This design was run with modified .lib files in place of the original ASAP7 PDK's. Gate delays, capacitances and power were changed (see the excerpt below), so these are not the results of the original ASAP7. The PDK's .lef, .gds and wire RC files are unchanged.

<file path="src/rtl/spi_xfer_arbiter.sv">
// spi_xfer_arbiter: round-robin owner of one SPI engine among NUM_REQ requesters.
// Ports: clk/reset_n/enable, req/req_wdata in; grant/ack/err/rdata/busy out;
// spi_go/spi_wdata to the engine, spi_ready/spi_rdata back (ready is async).
module spi_xfer_arbiter #(
  parameter int NUM_REQ        = 2,
  parameter int DATA_W         = 32,
  parameter int GO_CYCLES      = 2,
  parameter int TIMEOUT_CYCLES = 4096
) (
  input  logic                      clk,
  input  logic                      reset_n,
  input  logic                      enable,
  input  logic [NUM_REQ-1:0]        req,
  input  logic [NUM_REQ*DATA_W-1:0] req_wdata,
  output logic [NUM_REQ-1:0]        grant,
  output logic [NUM_REQ-1:0]        ack,
  output logic                      err,
  output logic [DATA_W-1:0]         rdata,
  output logic                      busy,
  output logic                      spi_go,
  output logic [DATA_W-1:0]         spi_wdata,
  input  logic                      spi_ready,
  input  logic [DATA_W-1:0]         spi_rdata
);

  localparam int IW = $clog2(NUM_REQ);
  localparam int TW = $clog2(TIMEOUT_CYCLES);

  typedef enum logic [1:0] {
    S_IDLE, S_LAUNCH, S_WAIT, S_DONE
  } state_t;

  state_t              r_state, w_state;
  logic                r_s1, r_s2, r_s2_prev;
  logic [IW-1:0]       r_rr, w_rr;
  logic [IW-1:0]       r_win, w_win;
  logic [3:0]          r_go_cnt, w_go_cnt;
  logic [TW-1:0]       r_to_cnt, w_to_cnt;
  logic                r_done_seen, w_done_seen;
  logic [NUM_REQ-1:0]  r_grant, w_grant;
  logic [NUM_REQ-1:0]  r_ack, w_ack;
  logic                r_err, w_err;
  logic                r_go, w_go;
  logic [DATA_W-1:0]   r_rdata, w_rdata;
  logic [DATA_W-1:0]   r_wdata, w_wdata;

  logic                w_done_evt;
  logic                w_found;
  logic [IW-1:0]       w_pick;
  logic [IW-1:0]       w_idx;
  logic [NUM_REQ-1:0]  w_onehot;
  logic [DATA_W-1:0]   w_words [NUM_REQ];

  for (genvar g = 0; g < NUM_REQ; g++) begin : g_words
    assign w_words[g] = req_wdata[g*DATA_W +: DATA_W];
  end

  // Falling edge of the synchronised ready line marks completion.
  assign w_done_evt = r_s2_prev & ~r_s2;
  assign w_onehot   = NUM_REQ'(1) << r_win;

  // Search starts one past the last owner so every requester gets a turn.
  always_comb begin
    w_found = 1'b0;
    w_pick  = '0;
    w_idx   = '0;
    for (int k = 1; k <= NUM_REQ; k++) begin
      w_idx = IW'((int'(r_rr) + k) % NUM_REQ);
      if (!w_found && req[w_idx]) begin
        w_found = 1'b1;
        w_pick  = w_idx;
      end
    end
  end

  always_comb begin
    w_state     = r_state;
    w_rr        = r_rr;
    w_win       = r_win;
    w_go_cnt    = r_go_cnt;
    w_to_cnt    = r_to_cnt;
    w_done_seen = r_done_seen;
    w_grant     = r_grant;
    w_ack       = r_ack;
    w_err       = r_err;
    w_go        = r_go;
    w_rdata     = r_rdata;
    w_wdata     = r_wdata;
    if (!enable) begin
      w_state     = S_IDLE;
      w_go        = 1'b0;
      w_grant     = '0;
      w_ack       = '0;
      w_err       = 1'b0;
      w_go_cnt    = '0;
      w_to_cnt    = '0;
      w_done_seen = 1'b0;
    end else begin
      unique case (r_state)
        S_IDLE: begin
          if (w_found) begin
            w_win       = w_pick;
            w_grant     = NUM_REQ'(1) << w_pick;
            w_wdata     = w_words[w_pick];
            w_go        = 1'b1;
            w_go_cnt    = 4'(GO_CYCLES - 1);
            w_done_seen = 1'b0;
            w_state     = S_LAUNCH;
          end
        end
        S_LAUNCH: begin
          // The engine may finish before spi_go drops; remember it.
          if (w_done_evt) w_done_seen = 1'b1;
          if (r_go_cnt == 4'd0) begin
            w_go    = 1'b0;
            w_state = S_WAIT;
          end else begin
            w_go_cnt = r_go_cnt - 4'd1;
          end
        end
        S_WAIT: begin
          if (w_done_evt || r_done_seen) begin
            w_rdata = spi_rdata;
            w_ack   = w_onehot;
            w_err   = 1'b0;
            w_state = S_DONE;
          end else if (r_to_cnt == TW'(TIMEOUT_CYCLES - 1)) begin
            w_rdata = '0;
            w_ack   = w_onehot;
            w_err   = 1'b1;
            w_state = S_DONE;
          end else begin
            w_to_cnt = r_to_cnt + 1'b1;
          end
        end
        S_DONE: begin
          w_ack       = '0;
          w_err       = 1'b0;
          w_grant     = '0;
          w_rr        = r_win;
          w_to_cnt    = '0;
          w_done_seen = 1'b0;
          w_state     = S_IDLE;
        end
        default: w_state = S_IDLE;
      endcase
    end
  end

  always_ff @(posedge clk or negedge reset_n) begin
    if (!reset_n) begin
      r_state     <= S_IDLE;
      r_s1        <= 1'b0;
      r_s2        <= 1'b0;
      r_s2_prev   <= 1'b0;
      r_rr        <= IW'(NUM_REQ - 1);
      r_win       <= '0;
      r_go_cnt    <= '0;
      r_to_cnt    <= '0;
      r_done_seen <= 1'b0;
      r_grant     <= '0;
      r_ack       <= '0;
      r_err       <= 1'b0;
      r_go        <= 1'b0;
      r_rdata     <= '0;
      r_wdata     <= '0;
    end else begin
      r_s1        <= spi_ready;
      r_s2        <= r_s1;
      r_s2_prev   <= r_s2;
      r_state     <= w_state;
      r_rr        <= w_rr;
      r_win       <= w_win;
      r_go_cnt    <= w_go_cnt;
      r_to_cnt    <= w_to_cnt;
      r_done_seen <= w_done_seen;
      r_grant     <= w_grant;
      r_ack       <= w_ack;
      r_err       <= w_err;
      r_go        <= w_go;
      r_rdata     <= w_rdata;
      r_wdata     <= w_wdata;
    end
  end

  assign grant     = r_grant;
  assign ack       = r_ack;
  assign err       = r_err;
  assign rdata     = r_rdata;
  assign busy      = (r_state != S_IDLE);
  assign spi_go    = r_go;
  assign spi_wdata = r_wdata;

endmodule

</file>
<file path="config.mk">
export PLATFORM = asap7
export DESIGN_NAME = spi_xfer_arbiter
export DESIGN_NICKNAME = d
export VERILOG_FILES = /design/src/rtl/spi_xfer_arbiter.sv
export SDC_FILE = /design/constraint.sdc
export NUM_CORES = 1
export LEC_CHECK = 0
export ABC_AREA = 0
export BC_NLDM_LIB_FILES = /design/modified/asap7sc7p5t_AO_RVT_FF_nldm_211120.lib /design/modified/asap7sc7p5t_INVBUF_RVT_FF_nldm_220122.lib /design/modified/asap7sc7p5t_OA_RVT_FF_nldm_211120.lib /design/modified/asap7sc7p5t_SIMPLE_RVT_FF_nldm_211120.lib /design/modified/asap7sc7p5t_SEQ_RVT_FF_nldm_220123.lib
export BUFFER_PORTS_ARGS = -buffer_cell BUFx4_ASAP7_75t_R
export CORE_MARGIN = 2
export CORE_UTILIZATION = 45
export CORNER = BC
export CTS_BUF_LIST = BUFx8_ASAP7_75t_R
export CTS_CLUSTER_DIAMETER = 20
export DETAILED_ROUTE_END_ITERATION = 8
export PLACE_DENSITY = 0.72
export SYNTH_ARGS = -nofsm -noshare
export SYNTH_HDL_FRONTEND = slang
export SYNTH_SLANG_ARGS = --single-unit
</file>
<file path="constraint.sdc">
# times in ps, capacitances in fF
create_clock -name clk -period 220 [get_ports clk]
set_input_delay 33 -clock clk [delete_from_list [all_inputs] [get_ports clk]]
set_output_delay 33 -clock clk [all_outputs]
set_load 1 [all_outputs]
</file>
<file path="asap7_excerpts/config.mk">
# Excerpt of asap7/config.mk
# A value set with ?= is a default, which the design's own settings replace.
export DONT_USE_CELLS          = *x1p*_ASAP7* *xp*_ASAP7*
export DONT_USE_CELLS          += SDF* ICG*
export MIN_ROUTING_LAYER       ?= M2
export MIN_CLK_ROUTING_LAYER   ?= M4
export MAX_ROUTING_LAYER       ?= M7
</file>
<file path="asap7_excerpts/tech.lef">
# Excerpt of asap7/lef/asap7_tech_1x_201209.lef
LAYER M1
  TYPE ROUTING ;
  DIRECTION VERTICAL ;
  PITCH 0.036 ;
  WIDTH 0.018 ;
END M1
LAYER M2
  TYPE ROUTING ;
  DIRECTION HORIZONTAL ;
  WIDTH 0.018 ;
  PITCH 0.045 0.036 ;
END M2
LAYER M3
  TYPE ROUTING ;
  DIRECTION VERTICAL ;
  PITCH 0.036 ;
  WIDTH 0.018 ;
END M3
LAYER M4
  TYPE ROUTING ;
  DIRECTION HORIZONTAL ;
  PITCH 0.048 ;
  WIDTH 0.024 ;
END M4
LAYER M5
  TYPE ROUTING ;
  DIRECTION VERTICAL ;
  PITCH 0.048 ;
  WIDTH 0.024 ;
END M5
LAYER M6
  TYPE ROUTING ;
  DIRECTION HORIZONTAL ;
  PITCH 0.064 ;
  WIDTH 0.032 ;
END M6
LAYER M7
  TYPE ROUTING ;
  DIRECTION VERTICAL ;
  PITCH 0.064 ;
  WIDTH 0.032 ;
  TYPE ROUTING ;
  DIRECTION VERTICAL ;
END M7
# Excerpt of asap7/lef/asap7sc7p5t_28_R_1x_220121a.lef
SITE asap7sc7p5t
  CLASS CORE ;
  SIZE 0.054 BY 0.270 ;
END asap7sc7p5t
</file>
<file path="asap7_excerpts/setRC.tcl">
# Excerpt of asap7/setRC.tcl
# kohm/um and fF/um, for estimates until the routed wires are extracted.
set_layer_rc -layer M2 -resistance 4.62311E-02 -capacitance 1.84542E-01
set_layer_rc -layer M3 -resistance 3.63251E-02 -capacitance 1.53955E-01
set_layer_rc -layer M4 -resistance 2.03083E-02 -capacitance 1.89434E-01
set_layer_rc -layer M5 -resistance 1.93005E-02 -capacitance 1.71593E-01
set_layer_rc -layer M6 -resistance 1.18619E-02 -capacitance 1.76146E-01
set_layer_rc -layer M7 -resistance 1.25311E-02 -capacitance 1.47030E-01
set_wire_rc -signal -resistance 3.23151E-02 -capacitance 1.73323E-01
set_wire_rc -clock -resistance 5.13971E-02 -capacitance 1.44549E-01
</file>
<file path="asap7_excerpts/modified/cells.lib">
/* modified .lib (not the original values) */
/* An excerpt, not the whole library; the values are the modified ones that the flow read. Cells:
   for some kinds of gate, the type with the most instances after synthesis (run 1). It also covers
   part of the worst setup path after layout (run 1). Delay tables are given for some arcs of that
   path, cut to the rows and columns near its slews and loads. Of an arc's conditions, only those
   that set its delay on the path are kept. Further tables are examples, with their first few index
   points only. Units and nominal conditions, the same in each file, are given once. Other cells,
   attributes and tables are omitted. */
/* /design/modified/asap7sc7p5t_AO_RVT_FF_nldm_211120.lib (modified) */
library (asap7sc7p5t_AO_RVT_FF_nldm_211120) {
  delay_model : table_lookup;
  capacitive_load_unit (1,ff);
  leakage_power_unit : "1pW";
  time_unit : "1ps";
  voltage_unit : "1V";
  nom_voltage : 0.77;
  lu_table_template (delay_template_7x7_x1) {
    variable_1 : input_net_transition;
    variable_2 : total_output_net_capacitance;
  }
  cell (AO21x2_ASAP7_75t_R) {
    area : 0.10206;
    pin (Y) {
      direction : output;
      function : "(A1 * A2) + (B)";
      timing () {
        related_pin : "A2";
        timing_sense : positive_unate;
        timing_type : combinational;
        cell_fall (delay_template_7x7_x1) {
          index_1 ("10, 20");
          index_2 ("2.88, 5.76, 11.52");
          values ( \
            "14.1683, 17.0117, 21.9881", \
            "16.2472, 19.0747, 24.0264" \
          );
        }
      }
    }
    pin (A1) {
      direction : input;
      capacitance : 0.632028;
    }
    pin (A2) {
      direction : input;
      capacitance : 0.648269;
    }
    pin (B) {
      direction : input;
      capacitance : 0.648527;
    }
  }
  cell (AOI21x1_ASAP7_75t_R) {
    area : 0.11664;
    leakage_power () {
      value : 65.442;
    }
    pin (Y) {
      direction : output;
      function : "(!A1 * !B) + (!A2 * !B)";
    }
    pin (A1) {
      direction : input;
      capacitance : 1.26459;
    }
    pin (A2) {
      direction : input;
      capacitance : 1.11157;
    }
    pin (B) {
      direction : input;
      capacitance : 1.26645;
    }
  }
}
/* /design/modified/asap7sc7p5t_INVBUF_RVT_FF_nldm_220122.lib (modified) */
library (asap7sc7p5t_INVBUF_RVT_FF_nldm_211120) {
  lu_table_template (delay_template_7x7_x1) {
    variable_1 : input_net_transition;
    variable_2 : total_output_net_capacitance;
  }
  power_lut_template (power_template_7x7_x1) {
    variable_1 : input_transition_time;
    variable_2 : total_output_net_capacitance;
  }
  cell (BUFx2_ASAP7_75t_R) {
    area : 0.0729;
    leakage_power () {
      value : 111.333;
    }
    pin (Y) {
      direction : output;
      function : "A";
    }
    pin (A) {
      direction : input;
      capacitance : 0.738614;
    }
  }
  cell (BUFx3_ASAP7_75t_R) {
    area : 0.08748;
    pin (Y) {
      direction : output;
      function : "A";
      timing () {
        related_pin : "A";
        timing_sense : positive_unate;
        timing_type : combinational;
        cell_fall (delay_template_7x7_x1) {
          index_1 ("5, 10, 20");
          index_2 ("5.76, 11.52, 23.04");
          values ( \
            "8.58109, 11.0759, 15.7955", \
            "9.41741, 11.9132, 16.6399", \
            "11.0219, 13.5244, 18.2473" \
          );
        }
      }
    }
    pin (A) {
      direction : input;
      capacitance : 0.887697;
    }
  }
  cell (INVx1_ASAP7_75t_R) {
    area : 0.04374;
    leakage_power () {
      value : 31.9639;
    }
    pin (Y) {
      direction : output;
      function : "!A";
      timing () {
        related_pin : "A";
        timing_sense : negative_unate;
        timing_type : combinational;
        cell_rise (delay_template_7x7_x1) {
          index_1 ("5, 10");
          index_2 ("0.72, 1.44");
          values ( \
            "4.06697, 5.61338", \
            "5.22433, 6.9302" \
          );
        }
      }
      internal_power () {
        related_pin : "A";
        rise_power (power_template_7x7_x1) {
          index_1 ("5, 10, 20");
          index_2 ("0.72, 1.44, 2.88");
          values ( \
            "0.112402, 0.115764, 0.118522", \
            "0.108224, 0.110247, 0.112295", \
            "0.109683, 0.110474, 0.111133" \
          );
        }
      }
    }
    pin (A) {
      direction : input;
      capacitance : 0.64953;
    }
  }
}
/* /design/modified/asap7sc7p5t_OA_RVT_FF_nldm_211120.lib (modified) */
library (asap7sc7p5t_OA_RVT_FF_nldm_211120) {
  lu_table_template (delay_template_7x7_x1) {
    variable_1 : input_net_transition;
    variable_2 : total_output_net_capacitance;
  }
  power_lut_template (power_template_7x7_x1) {
    variable_1 : input_transition_time;
    variable_2 : total_output_net_capacitance;
  }
  cell (OA211x2_ASAP7_75t_R) {
    area : 0.11664;
    leakage_power () {
      value : 171.397;
    }
    pin (Y) {
      direction : output;
      function : "(A1 * B * C) + (A2 * B * C)";
      timing () {
        related_pin : "B";
        timing_sense : positive_unate;
        timing_type : combinational;
        when : "(A1 * A2 * C)";
        cell_fall (delay_template_7x7_x1) {
          index_1 ("10, 20, 40");
          index_2 ("1.44, 2.88");
          values ( \
            "24.9821, 27.6277", \
            "27.8596, 30.5089", \
            "34.2629, 36.8825" \
          );
        }
      }
      internal_power () {
        related_pin : "C";
        when : "(!A1 * A2 * B)";
        rise_power (power_template_7x7_x1) {
          index_1 ("5, 10, 20");
          index_2 ("1.44, 2.88");
          values ( \
            "0.159635, 0.163808", \
            "0.158154, 0.162186", \
            "0.156317, 0.159723" \
          );
        }
      }
    }
    pin (A1) {
      direction : input;
      capacitance : 0.519519;
    }
    pin (A2) {
      direction : input;
      capacitance : 0.547602;
    }
    pin (B) {
      direction : input;
      capacitance : 0.419536;
    }
    pin (C) {
      direction : input;
      capacitance : 0.429371;
    }
  }
}
/* /design/modified/asap7sc7p5t_SIMPLE_RVT_FF_nldm_211120.lib (modified) */
library (asap7sc7p5t_SIMPLE_RVT_FF_nldm_250407) {
  lu_table_template (delay_template_7x7) {
    variable_1 : input_net_transition;
    variable_2 : total_output_net_capacitance;
  }
  cell (AND3x1_ASAP7_75t_R) {
    area : 0.08748;
    cell_leakage_power : 96.0786;
    leakage_power () {
      value : 96.0786;
    }
    pin (Y) {
      direction : output;
      function : "(A * B * C)";
      timing () {
        related_pin : "A";
        timing_sense : positive_unate;
        timing_type : combinational;
        cell_rise (delay_template_7x7) {
          index_1 ("5, 10, 20");
          index_2 ("0.72, 1.44");
          values ( \
            "11.0637, 12.8619", \
            "11.9458, 13.7339", \
            "13.6942, 15.4917" \
          );
        }
      }
    }
    pin (A) {
      direction : input;
      capacitance : 0.640256;
    }
    pin (B) {
      direction : input;
      capacitance : 0.600198;
    }
    pin (C) {
      direction : input;
      capacitance : 0.632509;
    }
  }
  cell (NAND2x1_ASAP7_75t_R) {
    area : 0.08748;
    cell_leakage_power : 68.6414;
    leakage_power () {
      value : 68.6414;
    }
    pin (Y) {
      direction : output;
      function : "(!A) + (!B)";
      timing () {
        related_pin : "A";
        timing_sense : negative_unate;
        timing_type : combinational;
        cell_rise (delay_template_7x7) {
          index_1 ("5, 10");
          index_2 ("0.72, 1.44, 2.88");
          values ( \
            "7.13454, 8.97662, 12.5574", \
            "8.64246, 10.4955, 14.1007" \
          );
        }
      }
    }
    pin (A) {
      direction : input;
      capacitance : 1.57531;
    }
    pin (B) {
      direction : input;
      capacitance : 1.5776;
    }
  }
  cell (NOR2x1_ASAP7_75t_R) {
    area : 0.08748;
    cell_leakage_power : 71.5617;
    leakage_power () {
      value : 71.5617;
    }
    pin (Y) {
      direction : output;
      function : "(!A * !B)";
      timing () {
        related_pin : "A";
        timing_sense : negative_unate;
        timing_type : combinational;
        cell_rise (delay_template_7x7) {
          index_1 ("5, 10");
          index_2 ("0.72, 1.44");
          values ( \
            "4.59917, 5.87965", \
            "5.42528, 6.74663" \
          );
        }
      }
    }
    pin (A) {
      direction : input;
      capacitance : 1.60148;
    }
    pin (B) {
      direction : input;
      capacitance : 1.62316;
    }
  }
  cell (OR3x1_ASAP7_75t_R) {
    area : 0.08748;
    cell_leakage_power : 54.605;
    leakage_power () {
      value : 54.605;
    }
    pin (Y) {
      direction : output;
      function : "(A) + (B) + (C)";
    }
    pin (A) {
      direction : input;
      capacitance : 0.679843;
    }
    pin (B) {
      direction : input;
      capacitance : 0.637714;
    }
    pin (C) {
      direction : input;
      capacitance : 0.672119;
    }
  }
  cell (OR4x1_ASAP7_75t_R) {
    area : 0.10206;
    pin (Y) {
      direction : output;
      function : "(A) + (B) + (C) + (D)";
      timing () {
        related_pin : "D";
        timing_sense : positive_unate;
        timing_type : combinational;
        cell_fall (delay_template_7x7) {
          index_1 ("10, 20, 40, 80");
          index_2 ("2.88, 5.76, 11.52");
          values ( \
            "22.0025, 27.1524, 36.3286", \
            "22.9865, 28.1271, 37.3136", \
            "24.6152, 29.7996, 38.9966", \
            "26.9575, 32.2538, 41.5992" \
          );
        }
      }
    }
    pin (A) {
      direction : input;
      capacitance : 0.683207;
    }
    pin (B) {
      direction : input;
      capacitance : 0.638191;
    }
    pin (C) {
      direction : input;
      capacitance : 0.636827;
    }
    pin (D) {
      direction : input;
      capacitance : 0.655661;
    }
  }
  cell (TIEHIx1_ASAP7_75t_R) {
    area : 0.04374;
    cell_leakage_power : 0.622689;
    leakage_power () {
      value : 0.622689;
    }
    pin (H) {
      direction : output;
      function : "1";
    }
  }
}
/* /design/modified/asap7sc7p5t_SEQ_RVT_FF_nldm_220123.lib (modified) */
library (asap7sc7p5t_SEQ_RVT_FF_nldm_220123) {
  lu_table_template (delay_template_7x7) {
    variable_1 : input_net_transition;
    variable_2 : total_output_net_capacitance;
  }
  power_lut_template (passive_power_template_7x1) {
    variable_1 : input_transition_time;
  }
  cell (DFFASRHQNx1_ASAP7_75t_R) {
    area : 0.37908;
    leakage_power () {
      value : 137.283;
    }
    pin (QN) {
      direction : output;
      function : "IQN";
      timing () {
        related_pin : "CLK";
        timing_sense : non_unate;
        timing_type : rising_edge;
        cell_fall (delay_template_7x7) {
          index_1 ("5, 10, 20");
          index_2 ("5.76, 11.52");
          values ( \
            "46.2397, 58.9791", \
            "47.4984, 60.2373", \
            "49.7986, 62.5352" \
          );
        }
      }
    }
    pin (CLK) {
      direction : input;
      capacitance : 0.533341;
      internal_power () {
        when : "(!D * !RESETN * !SETN * !QN)";
        rise_power (passive_power_template_7x1) {
          index_1 ("5, 10, 20");
          values ( \
            "0.324465, 0.31977, 0.315223" \
          );
        }
      }
    }
    pin (D) {
      direction : input;
      capacitance : 0.660835;
    }
    pin (RESETN) {
      direction : input;
      capacitance : 0.851084;
    }
    pin (SETN) {
      direction : input;
      capacitance : 1.23433;
    }
    ff (IQN,IQNN) {
      clear : "!SETN";
      clocked_on : "CLK";
      next_state : "!D";
      preset : "!RESETN";
    }
  }
}
</file>
Results with the modified .lib:
# Use of the excerpt's cells after synthesis (run 1)
# synth_cell_usage
lib_cell	n	area_um2
INVx1	121	5.293
DFFASRHQNx1	94	35.634
NAND2x1	47	4.112
OA211x2	41	4.782
AOI21x1	35	4.082
BUFx2	28	2.041
OR3x1	13	1.137
NOR2x1	10	0.875
OR4x1	8	0.816
AND3x1	8	0.700
AO21x2	1	0.102
BUFx3	1	0.087
TIEHIx1	1	0.044
other types (14)	84	9.827
total	492	69.532

# Slew, load and delay along the final worst setup path (run 1)
# Loads are pin plus wire capacitance. Wire resistance can move a delay away from a plain table lookup.
# layout_path_start
kind	flip-flop to flip-flop
launch_clk_at_ps	22.7
# layout_arcs
lib_cell	arc	edge_in_out	wire_delay_in_ps	in_slew_ps	output_load_fF	cell_delay_ps
DFFASRHQNx1	CLK -> QN	rise -> fall	0.0	8.5	6.66	48.9
OR4x1	D -> Y	fall -> fall	0.3	38.0	7.10	31.2
OR3x2	B -> Y	fall -> fall	1.2	28.6	4.59	22.3
AO21x2	A2 -> Y	fall -> fall	0.4	12.9	4.66	16.3
BUFx3	A -> Y	fall -> fall	0.5	12.1	20.59	11.6
OA211x2	B -> Y	fall -> fall	0.9	22.8	1.35	28.6
OAI22x1	A2 -> Y	fall -> rise	0.1	10.2	0.86	8.5
# layout_path_end
arrival_time_ps	193.5
t_required_ps	230.4
slack_ps	36.9

Results with the modified .lib:
==> flow_summary.json, run 1 <==
{
  "outcome": "completed",
  "dp_hpwl_um": 1340,
  "fin_ws_ps": 36.9,
  "die-area_um2": 270,
  "critPathBufInv": 1,
  "hold_path.class": "primary input to asynchronous set/reset pin",
  "ant_nets": 0,
  "rr_worst_depth": 6,
  "internal-power_mw": 1.35,
  "grtUsageTotal_pct": 7.76,
  "critPathRequiredTime_ps": 230,
  "endpoint_kind": "register",
  "p_clk_share_pct": 22.5,
  "vias": 5348,
  "cts_tree": "done",
  "maxCapViolations": 0,
  "cts_setup_buffers": 0,
  "grt_pass1_wl_um": 2670,
  "grt_max_degree": 95,
  "drive_gt1_share_pct": 33.9,
  "timing.hold.ws_ps": 6.85,
  "synth_common_cells": "INVx1 (121), DFFASRHQNx1 (94), NAND2x1 (47)",
  "syn_area_per_cell_um2": 0.141,
  "synth_top_cell_area_share_pct": 51.2,
  "numCtsBuffers": 9,
  "pwr-share-seq_pct": 40.1,
  "routabilityCongestion": 0.562,
  "finalNetCount": 847,
  "ys_ff_latch": 94,
  "rows": 45,
  "fp.dieH_um": 16.4,
  "cts.sinks": 94,
  "io_buffer_count": 172,
  "fin_crit_sh_pct": 83.2,
  "rrSetupSlack_ps": 37,
  "grt_pass1_vias": 5135,
  "drt-pass1-iter-count": 4,
  "root_buffer": "BUFx8",
  "synth_largest_area_cell": "DFFASRHQNx1",
  "synth_cell_types": 27,
  "leakage_nw": 48.3,
  "wl_per_cell_um": 2.05,
  "reg2reg_to": "r_to_cnt[8]",
  "yosys_warnings": 1,
  "period_needed_ps": 183,
  "relSlewSlack_pct": 29.5,
  "critPathMaxFanout": 35,
  "finalMaxSlewViolations": 0,
  "top_layer": "M5",
  "synth_cells": 492,
  "swShare_pct": 36.1,
  "synthArstFlopShare_pct": 100,
  "setup_viol_count_final": 0,
  "wl_m2_um": 611,
  "clkLatencyLatePin_ps": 23,
  "critical_path_depth": 6,
  "powerDensity_mw_per_mm2": 22300,
  "power_frac_comb_pct": 37.5,
  "worst-setup-path-type": "register to register",
  "io_pins": 173,
  "postCtsHoldBufs": 0,
  "synth-main-ff-cell": "DFFASRHQNx1",
  "grt_overflow": 0,
  "clock_path_buffers": 2,
  "synthTopCellsByArea": "DFFASRHQNx1 (51%), INVx1 (7.6%), OA211x2 (6.9%), AO22x1 (6.0%), NAND2x1 (5.9%)",
  "drt_drc_violations_left": 0,
  "critPathSlowestCell": "DFFASRHQNx1",
  "arrival_ps": 193,
  "ir_drop_mv": 5.90,
  "path_delay_family": "simple AND/OR/NAND/NOR gates",
  "power.switching_mw": 0.765,
  "rsz0062_at_grt": "false",
  "max_freq_mhz": 5460,
  "slowest_delay_ps": 49,
  "m3_length_um": 794,
  "yosysMostFrequentCell": "INVx1",
  "area_growth_pct": 36.3,
  "drt-initial-drc-count": 211,
  "timing.rr.start": "r_to_cnt[1]",
  "clk_transition_reported_paths_ps": 8,
  "cp_cell_sequence": "OR4x1 -> OR3x2 -> AO21x2 -> BUFx3 -> OA211x2 -> OAI22x1",
  "initial_utilization_pct": 46.3,
  "die_w_um": 16.4,
  "clock_skew_ps": 2.50,
  "cts_resized": 0,
  "antenna_cells": 0,
  "synthesis.area_um2": 69.5,
  "critPathLaunch": "r_to_cnt[1]",
  "tns_ps": 0,
  "worst_slew_pin_slew_ps": 226,
  "crit_path_end": "r_to_cnt[8]",
  "wl_m4_um": 157,
  "vias_per_cell": 6.37,
  "core_um2": 150,
  "hold_violations": 0,
  "htree_levels": 3,
  "wirelength_um": 1720,
  "post-place-ws_ps": 36.9,
  "yosysSeqAreaShare_pct": 51.2,
  "start_kind": "register"
}
-- worst register-to-register path, stage by stage (launching register included) --
cell and delay (ps):
DFFASRHQNx1 49, OR4x1 31, OR3x2 24, AO21x2 17
BUFx3 12, OA211x2 29, OAI22x1 9
-- power groups by stage --
stage | registers (mW) | clock network [mW] | logic (mW)
floorplan | 0.849 | 0 | 0.403
global placement | 0.854 | 0 | 0.793
detailed placement | 0.858 | 0 | 0.800
CTS | 0.850 | 0.484 | 0.803
global route | 0.857 | 0.500 | 0.837
finish | 0.848 | 0.476 | 0.793
-- placed cells by master, fill, tap and decap left out, drive strengths merged --
master     count
AOI21         35
OAI22          8
DFFASRHQN     94
AND5           1
OR2            2
AND2           5
OR3           14
OR4            8
NOR3           1
NAND2         47
AO32           1
AO21          14
INV          127
NOR2          10
OA22           1
CKINVDC        1
AND3           8
AO22          32
TIEHI         94
OA21           8
OAI21          6
AND4           4
BUF          188
OA211         41
-- cells by family (layout without fill, tap and decap cells) --
group / count (synthesis) / after routing / synth area share [%]
AOI/OAI and AO/OA: 146 / 146 / 24.8
buffers and inverters: 151 / 316 / 10.9
DFF: 94 / 94 / 51.2
other: 1 / 94 / 0.0629
and+or+nand+nor: 100 / 100 / 13.0
-- worst min path at each step --
stage	from	end	slack, ps
2_1_floorplan	reset_n	r_rr	12
3_3_place_gp	r_s1	r_s2	25
3_5_place_dp	r_s1	r_s2	25
4_1_cts	spi_ready	r_s1	8
5_1_grt	spi_ready	r_s1	7
6_report	reset_n	spi_wdata[30]	7
-- cell type report --
cell class | instances | area (um^2)
Timing Repair Buffer | 179 | 18.2
Multi-Input combinational cell | 246 | 26.3
Tap cell | 90 | 2.62
Inverter | 121 | 5.29
Tie cell | 94 | 4.11
Clock inverter | 7 | 1.02
Sequential cell | 94 | 35.6
Fill cell | 779 | 55.5
Clock buffer | 9 | 1.57
-- layer usage --
metal | vias to the layer above | global-route usage [%]
M7 | - | 0
M6 | 0 | 0
M5 | 0 | 4.47
M4 | 129 | 2.48
M3 | 347 | 14.7
M2 | 2853 | 16.6
M1 | 2019 | -
-- per-stage QoR --
stage               std cells  area, um^2  power (mW)  utilization (%)
global placement          824        92.2        1.65             61.3
global route              840        94.8        2.19             63.1
finish                    840        94.8        2.12             63.1
CTS                       840        94.8        2.14             63.1
floorplan                 585        73.6        1.25                -
detailed placement        824        92.2        1.66             61.3
-- state kept, by name, summed over array words and instances (netlist names), 2 cells and up --
register / count
rdata: 32
spi_wdata: 32
r_to_cnt: 12
r_go_cnt: 4
ack: 2
grant: 2
r_state: 2
(Power assumes the default switching activity.)
==> run 2, diff against run 1 <==
ABC_AREA = 1   (was 0)
PLACE_DENSITY = 0.75   (was 0.72)
clock period = 150 ps   (was 220 ps; I/O delays follow)
Results with the modified .lib:
==> flow_summary.json, run 2 <==
{
  "grt_overflow": 0,
  "grt_pass1_wl_um": 2650,
  "clock_path_buffers": 2,
  "die-area_um2": 277,
  "nFillCells": 855,
  "wl_m2_um": 647,
  "dp_cells": 867,
  "layout_commonest_cell": "BUFx4",
  "ir_drop_mv": 11.1,
  "timing.rr.start": "r_to_cnt[1]",
  "setup_viol_count_final": 0,
  "fin_crit_sh_pct": 98.9,
  "outcome": "completed",
  "drt-initial-drc-count": 114,
  "drt-pass1-iter-count": 3,
  "swShare_pct": 37.9,
  "grt_pass1_vias": 5104,
  "grt_max_degree": 49,
  "clock_skew_ps": 1.65,
  "arrival_ps": 158,
  "wl_per_cell_um": 1.92,
  "synth_common_cells": "INVx1 (140), DFFASRHQNx1 (94), OR2x2 (34)",
  "clk_transition_reported_paths_ps": 8,
  "internal-power_mw": 2.91,
  "synthesis.area_um2": 71.8,
  "synthTopCellsByArea": "DFFASRHQNx1 (50%), INVx1 (8.5%), OAI22x1 (6.5%), AO22x1 (5.8%), OA21x2 (4.7%)",
  "start_kind": "register",
  "root_buffer": "BUFx8",
  "numCtsBuffers": 9,
  "fp.dieH_um": 16.6,
  "syn_area_per_cell_um2": 0.139,
  "p_clk_share_pct": 13.5,
  "tns_ps": 0,
  "p_total_mw": 4.68,
  "yosysSeqAreaShare_pct": 49.6,
  "synth-main-ff-cell": "DFFASRHQNx1",
  "wirelength_um": 1700,
  "dp_hpwl_um": 1390,
  "critPathRequiredTime_ps": 159,
  "maxCapViolations": 0,
  "yosysMostFrequentCell": "INVx1",
  "drive_gt1_share_pct": 36.6,
  "synth_cell_types": 26,
  "layout_common_cells": "BUFx4 (172), INVx1 (141), DFFASRHQNx1 (94), TIEHIx1 (94), OR2x2 (34)",
  "pwr-share-seq_pct": 38.7,
  "fin_util_pct": 63.2,
  "ant_nets": 0,
  "area_growth_pct": 36.9,
  "power_frac_comb_pct": 47.8,
  "grtUsageTotal_pct": 7.39,
  "rrSetupSlack_ps": 2,
  "final_cells": 886,
  "endpoint_kind": "register",
  "io_buffer_count": 172,
  "initial_utilization_pct": 46.1,
  "synth_cells": 516,
  "post-place-ws_ps": 6.93,
  "core_um2": 156,
  "fin_ws_ps": 1.69,
  "rsz0062_at_grt": "false",
  "power.switching_mw": 1.77,
  "clkLatencyLatePin_ps": 22,
  "finalNetCount": 891,
  "vias_per_cell": 6.03,
  "io_pins": 173,
  "ys_ff_latch": 94,
  "htree_levels": 3,
  "yosys_warnings": 1,
  "die_w_um": 16.6,
  "period_needed_ps": 148,
  "hold_violations": 0,
  "worst-setup-path-type": "register to register",
  "finalMaxSlewViolations": 0,
  "cts_resized": 0,
  "max_freq_mhz": 6740,
  "relSlewSlack_pct": 69.7,
  "synthArstFlopShare_pct": 100,
  "powerDensity_mw_per_mm2": 47700,
  "critPathLaunch": "r_to_cnt[1]",
  "leakage_nw": 52.1,
  "synth_top_cell_area_share_pct": 49.6,
  "hold_path.class": "primary input to asynchronous set/reset pin",
  "routabilityCongestion": 0.567,
  "crit_path_end": "rdata[25]",
  "cts.sinks": 94,
  "antenna_cells": 0,
  "wl_m4_um": 301,
  "cts_tree": "done",
  "critPathMaxFanout": 32,
  "rows": 46,
  "m3_length_um": 695,
  "rr_worst_depth": 8,
  "drt_drc_violations_left": 0,
  "worst_slew_pin_slew_ps": 96.9,
  "vias": 5346,
  "reg2reg_to": "rdata[25]",
  "synth_largest_area_cell": "DFFASRHQNx1"
}
run 2: layout make-up:
| cell class | count | area, um^2 | area share (%) |
|---|---|---|---|
| Clock buffer | 9 | 1.57 | 1.60 |
| Clock inverter | 7 | 0.539 | 0.549 |
| Inverter | 140 | 6.12 | 6.23 |
| Multi-Input combinational cell | 257 | 28.0 | 28.5 |
| Sequential cell | 94 | 35.6 | 36.3 |
| Tap cell | 92 | 2.68 | 2.73 |
| Tie cell | 94 | 4.11 | 4.18 |
| Timing Repair Buffer | 193 | 19.6 | 19.9 |
run 2: metrics by stage:
stage,hold slack [ps],instance area (um^2)
2_1_floorplan,1.35,75.9
3_3_place_gp,22.9,95.9
3_5_place_dp,23.0,95.9
4_1_cts,1.45,98.1
5_1_grt,4.44,98.3
6_report,5.31,98.3
run 2: cells by family after synthesis:
group / synth area share [%]
AO/OA/AOI/OAI: 25.4
XOR/XNOR: 0.447
buffers and inverters: 11.3
flip-flops: 49.6
other: 0.0609
AND/OR/NAND/NOR: 13.1
run 2: critical path: stages (launching register included):
cell and delay, ps:
DFFASRHQNx1 34, BUFx3 9, NOR2x2 7, AND2x4 13, AND2x4 13, AOI21x1 12
NOR2x2 7, BUFx6f 9, OAI22x1 13
run 2: timing repair:
| action | in CTS | in global routing |
|---|---|---|
| hold buffers | 1 | 1 |
| hold endpoints to repair | 1 | 5 |
| endpoints found under the setup margin | 0 | 14 |
| setup buffers | 0 | 1 |
run 2: metal layers:
layer / global-route usage, % / part of all wire, %
M2: 15.9 / 38
M4: 6.08 / 18
M5: 2.35 / 3.4
M6: 0 / 0
M3: 12.4 / 41
M7: 0 / 0
run 2: how the worst min path moves through the flow:
stage,from,to,cells after the start
after CTS,reset_n,rdata[11],1
after global placement,spi_ready,r_s1,1
after floorplan,reset_n,r_rr,0
after detailed placement,spi_ready,r_s1,1
final,reset_n,rdata[11],2
after global routing,spi_ready,r_s1,2
run 2: power groups by stage:
stage / registers [mW] / clock network, mW / logic (mW)
finish: 1.81 / 0.632 / 2.24
global route: 1.84 / 0.667 / 2.37
CTS: 1.82 / 0.641 / 2.25
detailed placement: 1.83 / 0 / 2.24
global placement: 1.82 / 0 / 2.21
floorplan: 1.82 / 0 / 1.28
==> run 3, diff against run 2 <==
PLACE_DENSITY = 0.8   (was 0.75)
Results with the modified .lib:
==> flow_summary.json, run 3 (synthesized netlist as in run 2, its figures left out) <==
{
  "outcome": "completed",
  "timing.hold.ws_ps": 5.75,
  "htree_levels": 3,
  "finalNetCount": 890,
  "core_um2": 156,
  "arrival_ps": 154,
  "numCtsBuffers": 9,
  "period_needed_ps": 145,
  "worst_slew_pin_slew_ps": 78.7,
  "hold_path.class": "primary input to register",
  "start_kind": "register",
  "ant_nets": 0,
  "wirelength_um": 1670,
  "place_area_um2": 96.0,
  "area_growth_pct": 37.2,
  "drive_gt1_share_pct": 36.4,
  "critPathMaxFanout": 15,
  "root_buffer": "BUFx8",
  "setup_viol_count_final": 0,
  "cts_resized": 0,
  "clock_skew_ps": 1.48,
  "stdcell_area_um2": 98.5,
  "wl_per_cell_um": 1.89,
  "timing.rr.start": "r_to_cnt[1]",
  "relSlewSlack_pct": 75.4,
  "layout_common_cells": "BUFx4 (172), INVx1 (142), DFFASRHQNx1 (94), TIEHIx1 (94), OR2x2 (34)",
  "clock_path_buffers": 2,
  "grtUsageTotal_pct": 7.38,
  "grt_max_degree": 46,
  "vias": 5282,
  "drt-pass1-iter-count": 4,
  "dp_cells": 867,
  "powerDensity_mw_per_mm2": 48100,
  "hold_start": "spi_ready",
  "io_buffer_count": 172,
  "cp_cell_sequence": "NOR2x2 -> AND2x4 -> AND2x4 -> AOI21x1 -> NOR2x2 -> BUFx3 -> OAI22x1",
  "rrSetupSlack_ps": 5,
  "die-area_um2": 277,
  "slowest_delay_ps": 43,
  "worstHoldEndpoint": "r_s1",
  "rr_worst_depth": 7,
  "leakage_nw": 52.5,
  "max_freq_mhz": 6900,
  "vias_per_cell": 5.98,
  "critPathRequiredTime_ps": 159,
  "cts.sinks": 94,
  "fp.dieH_um": 16.6,
  "tns_ps": 0,
  "fin_crit_sh_pct": 96.6,
  "grt_overflow": 0,
  "dp_hpwl_um": 1390,
  "worst-setup-path-type": "register to register",
  "layout_commonest_cell": "BUFx4",
  "die_w_um": 16.6,
  "clk_transition_reported_paths_ps": 7,
  "grt_pass1_vias": 5144,
  "endpoint_kind": "register",
  "initial_utilization_pct": 46.1,
  "rows": 46,
  "routabilityCongestion": 0.581,
  "grt_pass1_wl_um": 2670,
  "finalMaxSlewViolations": 0,
  "hold_violations": 0,
  "worstHoldPathCells": 2,
  "critPathSlowestCell": "DFFASRHQNx1",
  "maxCapViolations": 0,
  "ir_drop_mv": 9.76,
  "io_pins": 173,
  "antenna_cells": 0,
  "drt-initial-drc-count": 123,
  "cts_tree": "done",
  "clkLatencyLatePin_ps": 22,
  "rsz0062_at_grt": "false",
  "final_cells": 884,
  "fin_util_pct": 63.3,
  "drt_drc_violations_left": 0,
  "reg2reg_to": "rdata[20]"
}
run 3: layout make-up:
type                       count  area [um^2]
fill                         803         57.1
sequential                    94         35.6
multi-input combinational    257         28.0
timing repair buffer         192         19.6
inverter                     140         6.12
tie                           94         4.11
tap                           92         2.68
clock buffer                  13         2.27
clock inverter                 2       0.0875
run 3: worst max-delay path: cells and delay by family (launching register included):
family / cells / cell delay [ps]
buffers and inverters: 1 / 12
DFF: 1 / 43
and+or+nand+nor: 4 / 46
AOI/OAI and AO/OA: 2 / 23
run 3: worst max path at each step:
stage	end	slack, ps	from
after detailed placement	ack[0]	8	r_to_cnt[1]
after CTS	ack[0]	7	r_to_cnt[1]
final	rdata[20]	5	r_to_cnt[1]
after floorplan	rdata[10]	6	r_to_cnt[0]
after global routing	rdata[15]	2	r_to_cnt[1]
after global placement	err	11	r_to_cnt[1]
run 3: stage by stage:
step,setup WS (ps),total power [mW]
finish,5.03,4.73
global route,1.73,4.93
CTS,6.66,4.77
detailed placement,8.08,4.08
global placement,10.7,4.04
floorplan,6.13,3.10
run 3: repair_timing:
item                                    4_1_cts  5_1_grt
hold buffers                                  1        1
hold endpoints to repair                      1        1
setup buffers                                 0        0
endpoints found under the setup margin        0        0
run 3: where the power goes:
part           switching (mW)  internal, mW  leakage [nW]
Combinational            1.13          1.09          42.2
Clock                   0.318         0.372          2.56
Sequential              0.289          1.54          7.82
Total                    1.73          3.00          52.5
run 3: routing by layer:
layer	track usage, %	routed length (um)	vias up
M4	6.33	302	60
M5	2.60	64	2
M3	12.2	679	351
M6	0	0	0
M1	-	-	2073
M2	15.7	629	2796
M7	0	0	-
